[src/rtl/ibex_vconv_pkg.sv]
// Shared types and kernel constants for the vector convolution unit.
package ibex_vconv_pkg;

    typedef enum logic [1:0] {
        VCONV_SUM    = 2'b00,
        VCONV_SINGLE = 2'b01,
        VCONV_PRESET = 2'b10
    } vconv_mode_e;

    // Tap that holds the non-zero coefficient of the reset (identity) kernel.
    localparam int unsigned VCONV_IDENT_TAP  = 32'd0;
    localparam int          VCONV_IDENT_COEF = 32'sd1;

    function automatic int vconv_sharpen(input int unsigned tap);
        int coef_v;
        if (tap == 32'd0) begin
            coef_v = 32'sd5;
        end else if (tap <= 32'd4) begin
            coef_v = -32'sd1;
        end else begin
            coef_v = 32'sd0;
        end
        return coef_v;
    endfunction

    function automatic int vconv_identity(input int unsigned tap);
        int coef_v;
        if (tap == VCONV_IDENT_TAP) begin
            coef_v = VCONV_IDENT_COEF;
        end else begin
            coef_v = 32'sd0;
        end
        return coef_v;
    endfunction

endpackage

[src/rtl/ibex_vconv_round_sat.sv]
// Rounds, arithmetically shifts and clamps a signed convolution sum to an unsigned pixel.
module ibex_vconv_round_sat
    import ibex_vconv_pkg::*;
#(
    parameter int unsigned SumW   = 21,
    parameter int unsigned ShiftW = 4,
    parameter int unsigned OutW   = 8
) (
    input  logic signed [SumW-1:0]   sum_val,
    input  logic        [ShiftW-1:0] shift_amt,
    output logic        [OutW-1:0]   pix,
    output logic                     sat
);

    // One extra bit keeps the rounding increment from overflowing the sum.
    localparam int unsigned ExtW = SumW + 1;
    localparam logic signed [ExtW-1:0] MaxVal   = {{(ExtW-OutW){1'b0}}, {OutW{1'b1}}};
    localparam logic        [ExtW-1:0] ExtOne   = {{(ExtW-1){1'b0}}, 1'b1};
    localparam logic      [ShiftW-1:0] ShiftOne = {{(ShiftW-1){1'b0}}, 1'b1};

    logic signed [ExtW-1:0] ext_s;
    logic signed [ExtW-1:0] rnd_s;
    logic signed [ExtW-1:0] shr_s;

    // Round-half-up, shift, then clamp into the output pixel range.
    always_comb begin
        ext_s = {sum_val[SumW-1], sum_val};
        if (shift_amt != {ShiftW{1'b0}}) begin
            rnd_s = ext_s + (ExtOne << (shift_amt - ShiftOne));
        end else begin
            rnd_s = ext_s;
        end
        shr_s = rnd_s >>> shift_amt;
        if (shr_s[ExtW-1]) begin
            pix = {OutW{1'b0}};
            sat = 1'b1;
        end else if (shr_s > MaxVal) begin
            pix = {OutW{1'b1}};
            sat = 1'b1;
        end else begin
            pix = shr_s[OutW-1:0];
            sat = 1'b0;
        end
    end

endmodule

[src/rtl/ibex_vector_conv_unit.sv]
// Three-stage N-tap convolution MAC: products, sum, round/shift/saturate.
module ibex_vector_conv_unit
    import ibex_vconv_pkg::*;
#(
    parameter int unsigned NumTaps = 9,
    parameter int unsigned PixW    = 8,
    parameter int unsigned CoefW   = 8,
    parameter int unsigned OutW    = 8,
    parameter int unsigned ShiftW  = 4
) (
    input  logic                          clk_i,
    input  logic                          rst_ni,
    input  logic                          in_valid_i,
    output logic                          in_ready_o,
    input  logic [NumTaps*PixW-1:0]       in_pix_i,
    input  logic [1:0]                    mode_i,
    input  logic [$clog2(NumTaps)-1:0]    tap_sel_i,
    input  logic [ShiftW-1:0]             shift_i,
    input  logic                          coef_we_i,
    input  logic [$clog2(NumTaps)-1:0]    coef_idx_i,
    input  logic [CoefW-1:0]              coef_i,
    output logic                          coef_ready_o,
    output logic                          out_valid_o,
    input  logic                          out_ready_i,
    output logic [OutW-1:0]               out_pix_o,
    output logic                          out_sat_o,
    output logic                          busy_o
);

    localparam int unsigned IdxW  = $clog2(NumTaps);
    localparam int unsigned ProdW = PixW + 1 + CoefW;
    localparam int unsigned SumW  = ProdW + $clog2(NumTaps);

    logic                    adv_s;
    logic                    busy_s;
    logic                    coef_rdy_s;
    logic                    coef_wr_s;
    vconv_mode_e             mode_in_s;

    logic signed [CoefW-1:0] coef_r     [NumTaps];
    logic signed [ProdW-1:0] prod_s     [NumTaps];

    logic                    s1_valid_r;
    logic signed [ProdW-1:0] prod_r     [NumTaps];
    vconv_mode_e             s1_mode_r;
    logic [IdxW-1:0]         s1_tap_sel_r;
    logic [ShiftW-1:0]       s1_shift_r;

    logic signed [SumW-1:0]  total_s;
    logic signed [SumW-1:0]  single_s;
    logic signed [SumW-1:0]  sum_s;

    logic                    s2_valid_r;
    logic signed [SumW-1:0]  s2_sum_r;
    logic [ShiftW-1:0]       s2_shift_r;

    logic                    out_valid_r;
    logic [OutW-1:0]         out_pix_r;
    logic                    out_sat_r;
    logic [OutW-1:0]         rs_pix_s;
    logic                    rs_sat_s;

    assign adv_s      = ~out_valid_r | out_ready_i;
    assign busy_s     = s1_valid_r | s2_valid_r | out_valid_r;
    assign coef_rdy_s = ~busy_s & ~in_valid_i;
    assign coef_wr_s  = coef_we_i & coef_rdy_s & (32'(coef_idx_i) < NumTaps);

    assign in_ready_o   = adv_s;
    assign coef_ready_o = coef_rdy_s;
    assign busy_o       = busy_s;
    assign out_valid_o  = out_valid_r;
    assign out_pix_o    = out_pix_r;
    assign out_sat_o    = out_sat_r;

    // Decode the raw mode; the unused encoding falls back to SUM.
    always_comb begin
        case (mode_i)
            2'b01:   mode_in_s = VCONV_SINGLE;
            2'b10:   mode_in_s = VCONV_PRESET;
            default: mode_in_s = VCONV_SUM;
        endcase
    end

    for (genvar k = 0; k < NumTaps; k++) begin : g_mul
        logic signed [CoefW-1:0] coef_use_s;
        logic signed [ProdW-1:0] pix_ext_s;
        logic signed [ProdW-1:0] coef_ext_s;

        assign coef_use_s = (mode_in_s == VCONV_PRESET) ? CoefW'(vconv_sharpen(k)) : coef_r[k];
        assign pix_ext_s  = {{(ProdW-PixW){1'b0}}, in_pix_i[k*PixW +: PixW]};
        assign coef_ext_s = {{(ProdW-CoefW){coef_use_s[CoefW-1]}}, coef_use_s};
        assign prod_s[k]  = pix_ext_s * coef_ext_s;
    end

    // S2 combinational: full-precision sum of all taps, or one selected tap.
    always_comb begin
        total_s = {SumW{1'b0}};
        for (int k = 0; k < NumTaps; k++) begin
            total_s = total_s + SumW'(prod_r[k]);
        end
        if (32'(s1_tap_sel_r) < NumTaps) begin
            single_s = SumW'(prod_r[s1_tap_sel_r]);
        end else begin
            single_s = {SumW{1'b0}};
        end
        case (s1_mode_r)
            VCONV_SINGLE: sum_s = single_s;
            default:      sum_s = total_s;
        endcase
    end

    ibex_vconv_round_sat #(
        .SumW   (SumW),
        .ShiftW (ShiftW),
        .OutW   (OutW)
    ) u_round_sat (
        .sum_val   (s2_sum_r),
        .shift_amt (s2_shift_r),
        .pix       (rs_pix_s),
        .sat       (rs_sat_s)
    );

    // Kernel register file; writes only land while the pipeline is empty.
    always_ff @(posedge clk_i or negedge rst_ni) begin
        if (!rst_ni) begin
            for (int k = 0; k < NumTaps; k++) begin
                coef_r[k] <= CoefW'(vconv_identity(k));
            end
        end else if (coef_wr_s) begin
            coef_r[coef_idx_i] <= coef_i;
        end
    end

    // S1: capture products and per-beat controls on an accepted beat.
    always_ff @(posedge clk_i or negedge rst_ni) begin
        if (!rst_ni) begin
            s1_valid_r   <= 1'b0;
            s1_mode_r    <= VCONV_SUM;
            s1_tap_sel_r <= {IdxW{1'b0}};
            s1_shift_r   <= {ShiftW{1'b0}};
            for (int k = 0; k < NumTaps; k++) begin
                prod_r[k] <= {ProdW{1'b0}};
            end
        end else if (adv_s) begin
            s1_valid_r <= in_valid_i;
            if (in_valid_i) begin
                s1_mode_r    <= mode_in_s;
                s1_tap_sel_r <= tap_sel_i;
                s1_shift_r   <= shift_i;
                for (int k = 0; k < NumTaps; k++) begin
                    prod_r[k] <= prod_s[k];
                end
            end
        end
    end

    // S2: register the sum and the shift that travels with it.
    always_ff @(posedge clk_i or negedge rst_ni) begin
        if (!rst_ni) begin
            s2_valid_r <= 1'b0;
            s2_sum_r   <= {SumW{1'b0}};
            s2_shift_r <= {ShiftW{1'b0}};
        end else if (adv_s) begin
            s2_valid_r <= s1_valid_r;
            if (s1_valid_r) begin
                s2_sum_r   <= sum_s;
                s2_shift_r <= s1_shift_r;
            end
        end
    end

    // S3: registered, clamped result held stable while the consumer stalls.
    always_ff @(posedge clk_i or negedge rst_ni) begin
        if (!rst_ni) begin
            out_valid_r <= 1'b0;
            out_pix_r   <= {OutW{1'b0}};
            out_sat_r   <= 1'b0;
        end else if (adv_s) begin
            out_valid_r <= s2_valid_r;
            if (s2_valid_r) begin
                out_pix_r <= rs_pix_s;
                out_sat_r <= rs_sat_s;
            end
        end
    end

endmodule

[config.mk]
export PLATFORM = ihp-sg13g2
export DESIGN_NAME = ibex_vector_conv_unit
export DESIGN_NICKNAME = d
export VERILOG_FILES = /design/src/rtl/ibex_vconv_pkg.sv /design/src/rtl/ibex_vconv_round_sat.sv /design/src/rtl/ibex_vector_conv_unit.sv
export SDC_FILE = /design/constraint.sdc
export NUM_CORES = 2
export LEC_CHECK = 0
export BUFFER_PORTS_ARGS = -buffer_cell sg13g2_buf_2
export CAP_MARGIN = 15
export CORE_MARGIN = 22
export CORE_UTILIZATION = 67
export CTS_BUF_LIST = sg13g2_buf_4
export CTS_CLUSTER_SIZE = 8
export DETAILED_ROUTE_END_ITERATION = 8
export PLACE_DENSITY = 0.85
export SLEW_MARGIN = 20
export SYNTH_ARGS = -nofsm -noshare
export SYNTH_HDL_FRONTEND = slang
export SYNTH_HIERARCHICAL = 1
export SYNTH_SLANG_ARGS = --single-unit
[constraint.sdc]
create_clock -name clk_i -period 3.4 [get_ports clk_i]
set_clock_uncertainty 0.1 [all_clocks]
set_input_delay 0.17 -clock clk_i [delete_from_list [all_inputs] [get_ports clk_i]]
set_output_delay 0.17 -clock clk_i [all_outputs]
set_load 0.05 [all_outputs]
# Word level (Yosys, flattened, before mapping)
# Index checks and enable logic that the tools add are counted.
dict set report classes {
  addsub 10
  mul 9
  magnitude_cmp 6
  n_eq_ne 4
  n_shift 2
  mux 23
  bitwise 11
  n_reduce_logical 5
}
# op count
set ops {}
lappend ops {{9-bit by 8-bit multiplier with 17-bit output} 9}
lappend ops {{8-bit 2-to-1 mux} 12}
lappend ops {{21-bit by 17-bit adder with 21-bit output} 4}
lappend ops {{72-bit bitwise mux} 1}
lappend ops {{17-bit binary-select mux with 4-bit select} 1}
lappend ops {{21-bit 2-to-1 mux} 2}
lappend ops {{17-bit 2-to-1 mux} 2}
lappend ops {{8-bit demux with 4-bit select} 1}
lappend ops {{22-bit adder} 1}
lappend ops {{22-bit by 9-bit greater-than comparator with 1-bit output (second input constant)} 1}
lappend ops {{22-bit 2-to-1 mux} 1}
lappend ops {{1-bit by 4-bit left shift with 22-bit output (first input constant)} 1}
lappend ops {{22-bit by 4-bit >>> shifter with 22-bit output} 1}
lappend ops {{20-bit by 17-bit adder with 21-bit output} 1}
lappend ops {{19-bit by 17-bit adder with 20-bit output} 1}
lappend ops {{18-bit by 17-bit adder with 19-bit output} 1}
lappend ops {{17-bit by 17-bit adder with 18-bit output} 1}
lappend ops {{5-bit >= comparator (second input constant)} 2}
lappend ops {{4-bit NOT with 5-bit output} 2}
lappend ops {{4-bit < comparator (second input constant)} 2}
lappend ops {{2-bit AND reduction} 3}
lappend ops {{5-bit by 1-bit < comparator with 1-bit output (second input constant)} 1}
lappend ops {{2-bit by 1-bit equality test with 1-bit output (second input constant)} 2}
lappend ops {{2-bit equality test (second input constant)} 2}
lappend ops {{8 further kinds} 15}
dict set report word_totals {
  reg_bits 272
  input_bits 99
  output_inout_bits 13
  word_cells 98
}

# Depth between registers and ports, before layout
dict set report logic_depth {
  ltp_word 9
  depth_mapped 27
  depth_no_buf 18
}

# Hierarchy
# The synthesis kept the hierarchy.
# module instances cells_per_inst area_per_inst_um2 seq_area_each_um2
set by_module_without_submodules {}
lappend by_module_without_submodules {ibex_vector_conv_unit 1 6852 79980.0 12884.1}
lappend by_module_without_submodules {ibex_vconv_round_sat 1 526 5622.4 0.0}

# Least setup slack after synthesis
# OpenSTA, ideal clock, no wires.
dict set report synth_path {
  kind {input-to-reg}
  startpoint {in mode_i[1]}
  endpoint {reg prod_r[82] in the netlist's numbering}
  setup_ns 0.126
  arrival_time_ns 2.705
  required_time_ns 3.174
  path_slack_ns 0.468
  stages 24
  path_buffers 7
  path_cell_list {buf_16 nand2b_2 buf_8 buf_16 buf_16 a21o_1 a221oi_1 xnor2_1 xnor2_1 xor2_1 xnor2_1 xnor2_1 o21ai_1 buf_2 a22oi_1 a21o_1 buf_4 a21oi_1 nor4_2 buf_4 nor3_1 nor4_2 xor2_1 o21ai_1}
}
dict set report synth_between {
  elab_chain_len 5
  word_cells_on_any_way 6
  classes_between {1 x mul; 3 x eq/ne; 2 x mux}
}
# item line
set synth_rtl {}
lappend synth_rtl {{start, declared} ibex_vector_conv_unit.sv:16} ;# input logic [1:0] mode_i,
lappend synth_rtl {{2-bit equality test or 2-bit by 1-bit equality test with 1-bit output (tied branches)} ibex_vector_conv_unit.sv:77} ;# case (mode_i)
lappend synth_rtl {{2-bit case mux with 2 select lines (*)} ibex_vector_conv_unit.sv:77}
lappend synth_rtl {{2-bit equality test (*)} ibex_vector_conv_unit.sv:89} ;# assign coef_use_s = (mode_in_s == VCONV_PRESET) ? CoefW'(vconv_sharpen(k)) : coef_r[k];
lappend synth_rtl {{8-bit 2-to-1 mux (*)} ibex_vector_conv_unit.sv:89}
lappend synth_rtl {{9-bit by 8-bit multiplier with 17-bit output (*)} ibex_vector_conv_unit.sv:92} ;# assign prod_s[k] = pix_ext_s * coef_ext_s;
lappend synth_rtl {{end signal, assigned by index} ibex_vector_conv_unit.sv:142} ;# prod_r[k] <= {ProdW{1'b0}};
lappend synth_rtl {{end signal, assigned by index} ibex_vector_conv_unit.sv:151} ;# prod_r[k] <= prod_s[k];
lappend synth_rtl {{end, declared} ibex_vector_conv_unit.sv:44} ;# logic signed [ProdW-1:0] prod_r [NumTaps];
# Every way passes the cells marked *; elsewhere a longest branch is shown, timed or not.
# A chain may end at the register's enable or synchronous reset.

# Worst setup path in the final report
dict set report layout_path {
  startpoint {reg prod_r[80] in the netlist's numbering}
  endpoint {reg s2_sum_r[20]}
}
dict set report layout_between {
  elab_chain_len 6
}
# item line
set layout_rtl {}
lappend layout_rtl {{20-bit by 17-bit adder with 21-bit output} ibex_vector_conv_unit.sv:99} ;# total_s = total_s + SumW'(prod_r[k]);
lappend layout_rtl {{21-bit by 17-bit adder with 21-bit output (4 in a row)} ibex_vector_conv_unit.sv:99}
lappend layout_rtl {{21-bit 2-to-1 mux} ibex_vector_conv_unit.sv:106} ;# case (s1_mode_r)
lappend layout_rtl {{end signal, assigned} ibex_vector_conv_unit.sv:161} ;# s2_sum_r <= {SumW{1'b0}};
lappend layout_rtl {{end signal, assigned} ibex_vector_conv_unit.sv:166} ;# s2_sum_r <= sum_s;
lappend layout_rtl {{end, declared} ibex_vector_conv_unit.sv:54} ;# logic signed [SumW-1:0] s2_sum_r;
# Every way passes these cells.

==> flow_metrics.tcl <==
set metrics [dict create \
    status "completed" \
    yosysWarnings 4 \
    via_count 52221 \
    synth.top_cells.by_area "dfrbpq_1, xnor2_1, o21ai_1" \
    r2r-start "prod_r[80]" \
    drive_gt1_frac 0.04768 \
    ir_worst_vdd_mv 24.33 \
    grt_use_total 0.1545 \
    grt_pass1_vias 47885 \
    viasPerCell 6.840 \
    antenna_found_initial 0 \
    fmaxAchievable_ghz 0.3039 \
    power_density_nw_per_um2 348.4 \
    cp_slowest_cell "xnor2_1" \
    critPathLaunchType "flop" \
    tightest_slew_ps 767.0 \
    drv_slew 0 \
    synth.distinct_cells 44 \
    die_area_um2 161200 \
    drv_cap 0 \
    cp-endpoint "s2_sum_r[20]" \
    setup_viol 0 \
    start_util 0.6747 \
    hold_viol_final 0 \
    worst-endpoint-arrival_ps 3550 \
    io_buffers 111 \
    multiInputGateArea_um2 62560 \
    area_growth_pct 1.045 \
    finalSetupTns_ps 0 \
    maxSlewHeadroom 0.6941 \
    drcViolationCount 0 \
    drv_fanout 0 \
    avgSynthCellArea_um2 11.60 \
    nets 7695 \
    wl_per_cell_um 25.91 \
    num_io_pins 112 \
    routed_wl_um 197800 \
    postRouteAntennaNets 0 \
    seq_area_um2 12890 \
    clk_latency_ps 480 \
    yosys.area.top_type "dfrbpq_1" \
    htreeDepth 3 \
    grt_first_pass_wirelength_um 307400 \
    mostFrequentLayoutCells "nand2_1, buf_1, o21ai_1, xnor2_1, nor2_1" \
    cp-startpoint "prod_r[80]" \
    hp-class "in -> async" \
    syn_inst 7378 \
    yosysSeqAreaShare 0.1505 \
    gp_congestion 0.5445 \
    clock_sinks 263 \
    reg2regPathDepth 19 \
    syn-cell-area_um2 85610 \
    hpwlAfterDp_um 164000 \
    p_leak_nw 2935 \
    final_util 0.6817 \
    tap_cells 0 \
    wl_metal2_um 91400 \
    cts_tree "done" \
    rrSetupSlack_ps 110 \
    cts_buffers 58 \
    route.metal4.wl_um 21300 \
    path_max_fanout 5 \
    root_buffer "buf_4" \
    ys_seq_elements 263 \
    grt_max_degree 9 \
    period_share 0.9678 \
    synth_top_area_share 0.1505 \
    fp.coreArea_um2 126900 \
    path_cells "xor2_1 > xnor2_1 > a21o_1 > nand4_1 > buf_2 > a221oi_1 > nor4_2 > xnor2_1 > xor2_1 > and2_1 > and4_1 > a221oi_1 > and2_1 > a221oi_1 > a21oi_2 > o21ai_1 > a21oi_1 > or2_1 > a21o_1" \
    dr_wl_metal3_um 84440 \
    nFillCells 6658 \
    p_total_mw 30.14 \
    required_ps 3660 \
    mostFrequentLayoutCell "nand2_1" \
    std_cell_rows 94 \
    drtPass1Iterations 7 \
    overflow 0 \
    fp.dieW_um 401.5 \
    crit_path_max_incr_delay_ps 260 \
    placed_cell_area_um2 84480 \
    cts_buffer_depth 3 \
    cp_common_cell "a221oi_1" \
    endpoint_kind "flop" \
    rr_endpoint "s2_sum_r[20]" \
    antenna_cells 0 \
    synth.net_count 7477 \
    initialDrtViolationCount 4697 \
    period_needed_ps 3291 \
    clk_pin_slew_ps 60 \
    path_class "reg -> reg" \
    fin_area_um2 86500 \
    die_y_um 401.5 \
]
-- where the power goes --
group,internal (mW),switching [mW],total (mW)
Sequential,5.54,1.05,6.58
Combinational,9.18,12.7,21.9
Clock,0.758,0.894,1.65
-- logic make-up after synthesis --
logic type,share of synthesized area
flip-flops,0.1505
buffers and inverters,0.1190
multiplexers,0.05278
XOR/XNOR,0.1685
AND/OR/NAND/NOR,0.2871
AO/OA/AOI/OAI,0.2220
-- Yosys cell counts (all sizes together) --
cell	instances
nand3	201
a221oi	135
mux2	188
o21ai	855
and3	49
a21oi	529
xnor2	719
nor3	145
and4	33
nor2	574
xor2	275
and2	165
nand2b	182
or3	45
buf	932
nor4	48
dfrbpq	263
nand4	122
nand3b	56
mux4	29
a21o	195
a22oi	170
or4	20
or2	131
nor2b	98
inv	218
nand2	1001
-- critical path, delay by kind of cell, from the launching register on --
family                    cells  cell delay [ps]
AOI/OAI and AO/OA             8             1030
DFF                           1              230
buffers and inverters         1              130
and+or+nand+nor               6              840
xor gates and xnor gates      4              870
-- worst min path at each step --
stage | cells past startpoint | slack [ps] | end | start
floorplan | 2 | 160 | s2_sum_r[4] | s2_sum_r[4]
global placement | 2 | 200 | out_valid_o | s2_valid_r
detailed placement | 2 | 210 | s2_sum_r[8] | s2_sum_r[8]
CTS | 4 | 7 | prod_r[34] | in_pix_i[48]
global route | 2 | 40 | coef_r[45] | rst_ni
finish | 2 | 100 | coef_r[45] | rst_ni
-- through the flow --
step                      hold slack (ps)  std cells  setup WS (ps)
after global routing                36.68       7635         -49.74
after global placement              196.0       7469          97.10
after floorplan                     161.7       7378          468.4
after CTS                           7.453       7598          56.98
after detailed placement            206.4       7471         -62.52
final                               96.97       7635          109.4
-- sequential cells by signal, summed over array words and instances, names as in the netlist, 2 cells and up --
name          cells
s1_shift_r        4
s1_mode_r         2
s1_tap_sel_r      4
out_pix_o         8
s2_sum_r         21
s2_shift_r        4
coef_r           72
prod_r          144
-- routing by layer --
layer / global-route usage / up-vias / share of wire
Metal1: - / 25453 / -
Metal2: 0.3763 / 23533 / 0.46
Metal3: 0.2371 / 3151 / 0.43
Metal4: 0.02064 / 84 / 0.11
Metal5: 0 / - / 0.0033
-- timing repair --
item | in CTS | in global routing
endpoints found under the hold margin | 40 | 1
setup endpoints to repair | 8 | 20
hold buffers | 28 | 1
setup buffers | 0 | 36
cloned | 0 | 0
gates resized for setup | 1 | 16
pin swaps | 0 | 29
-- final cells by class --
class	count	share of cell area
Multi-Input combinational cell	5965	0.7233
Clock inverter	34	0.003062
Clock buffer	65	0.01091
Inverter	218	0.01378
Sequential cell	263	0.1490
Timing Repair Buffer	1090	0.09999
Power figures use the tool's default switching activity.
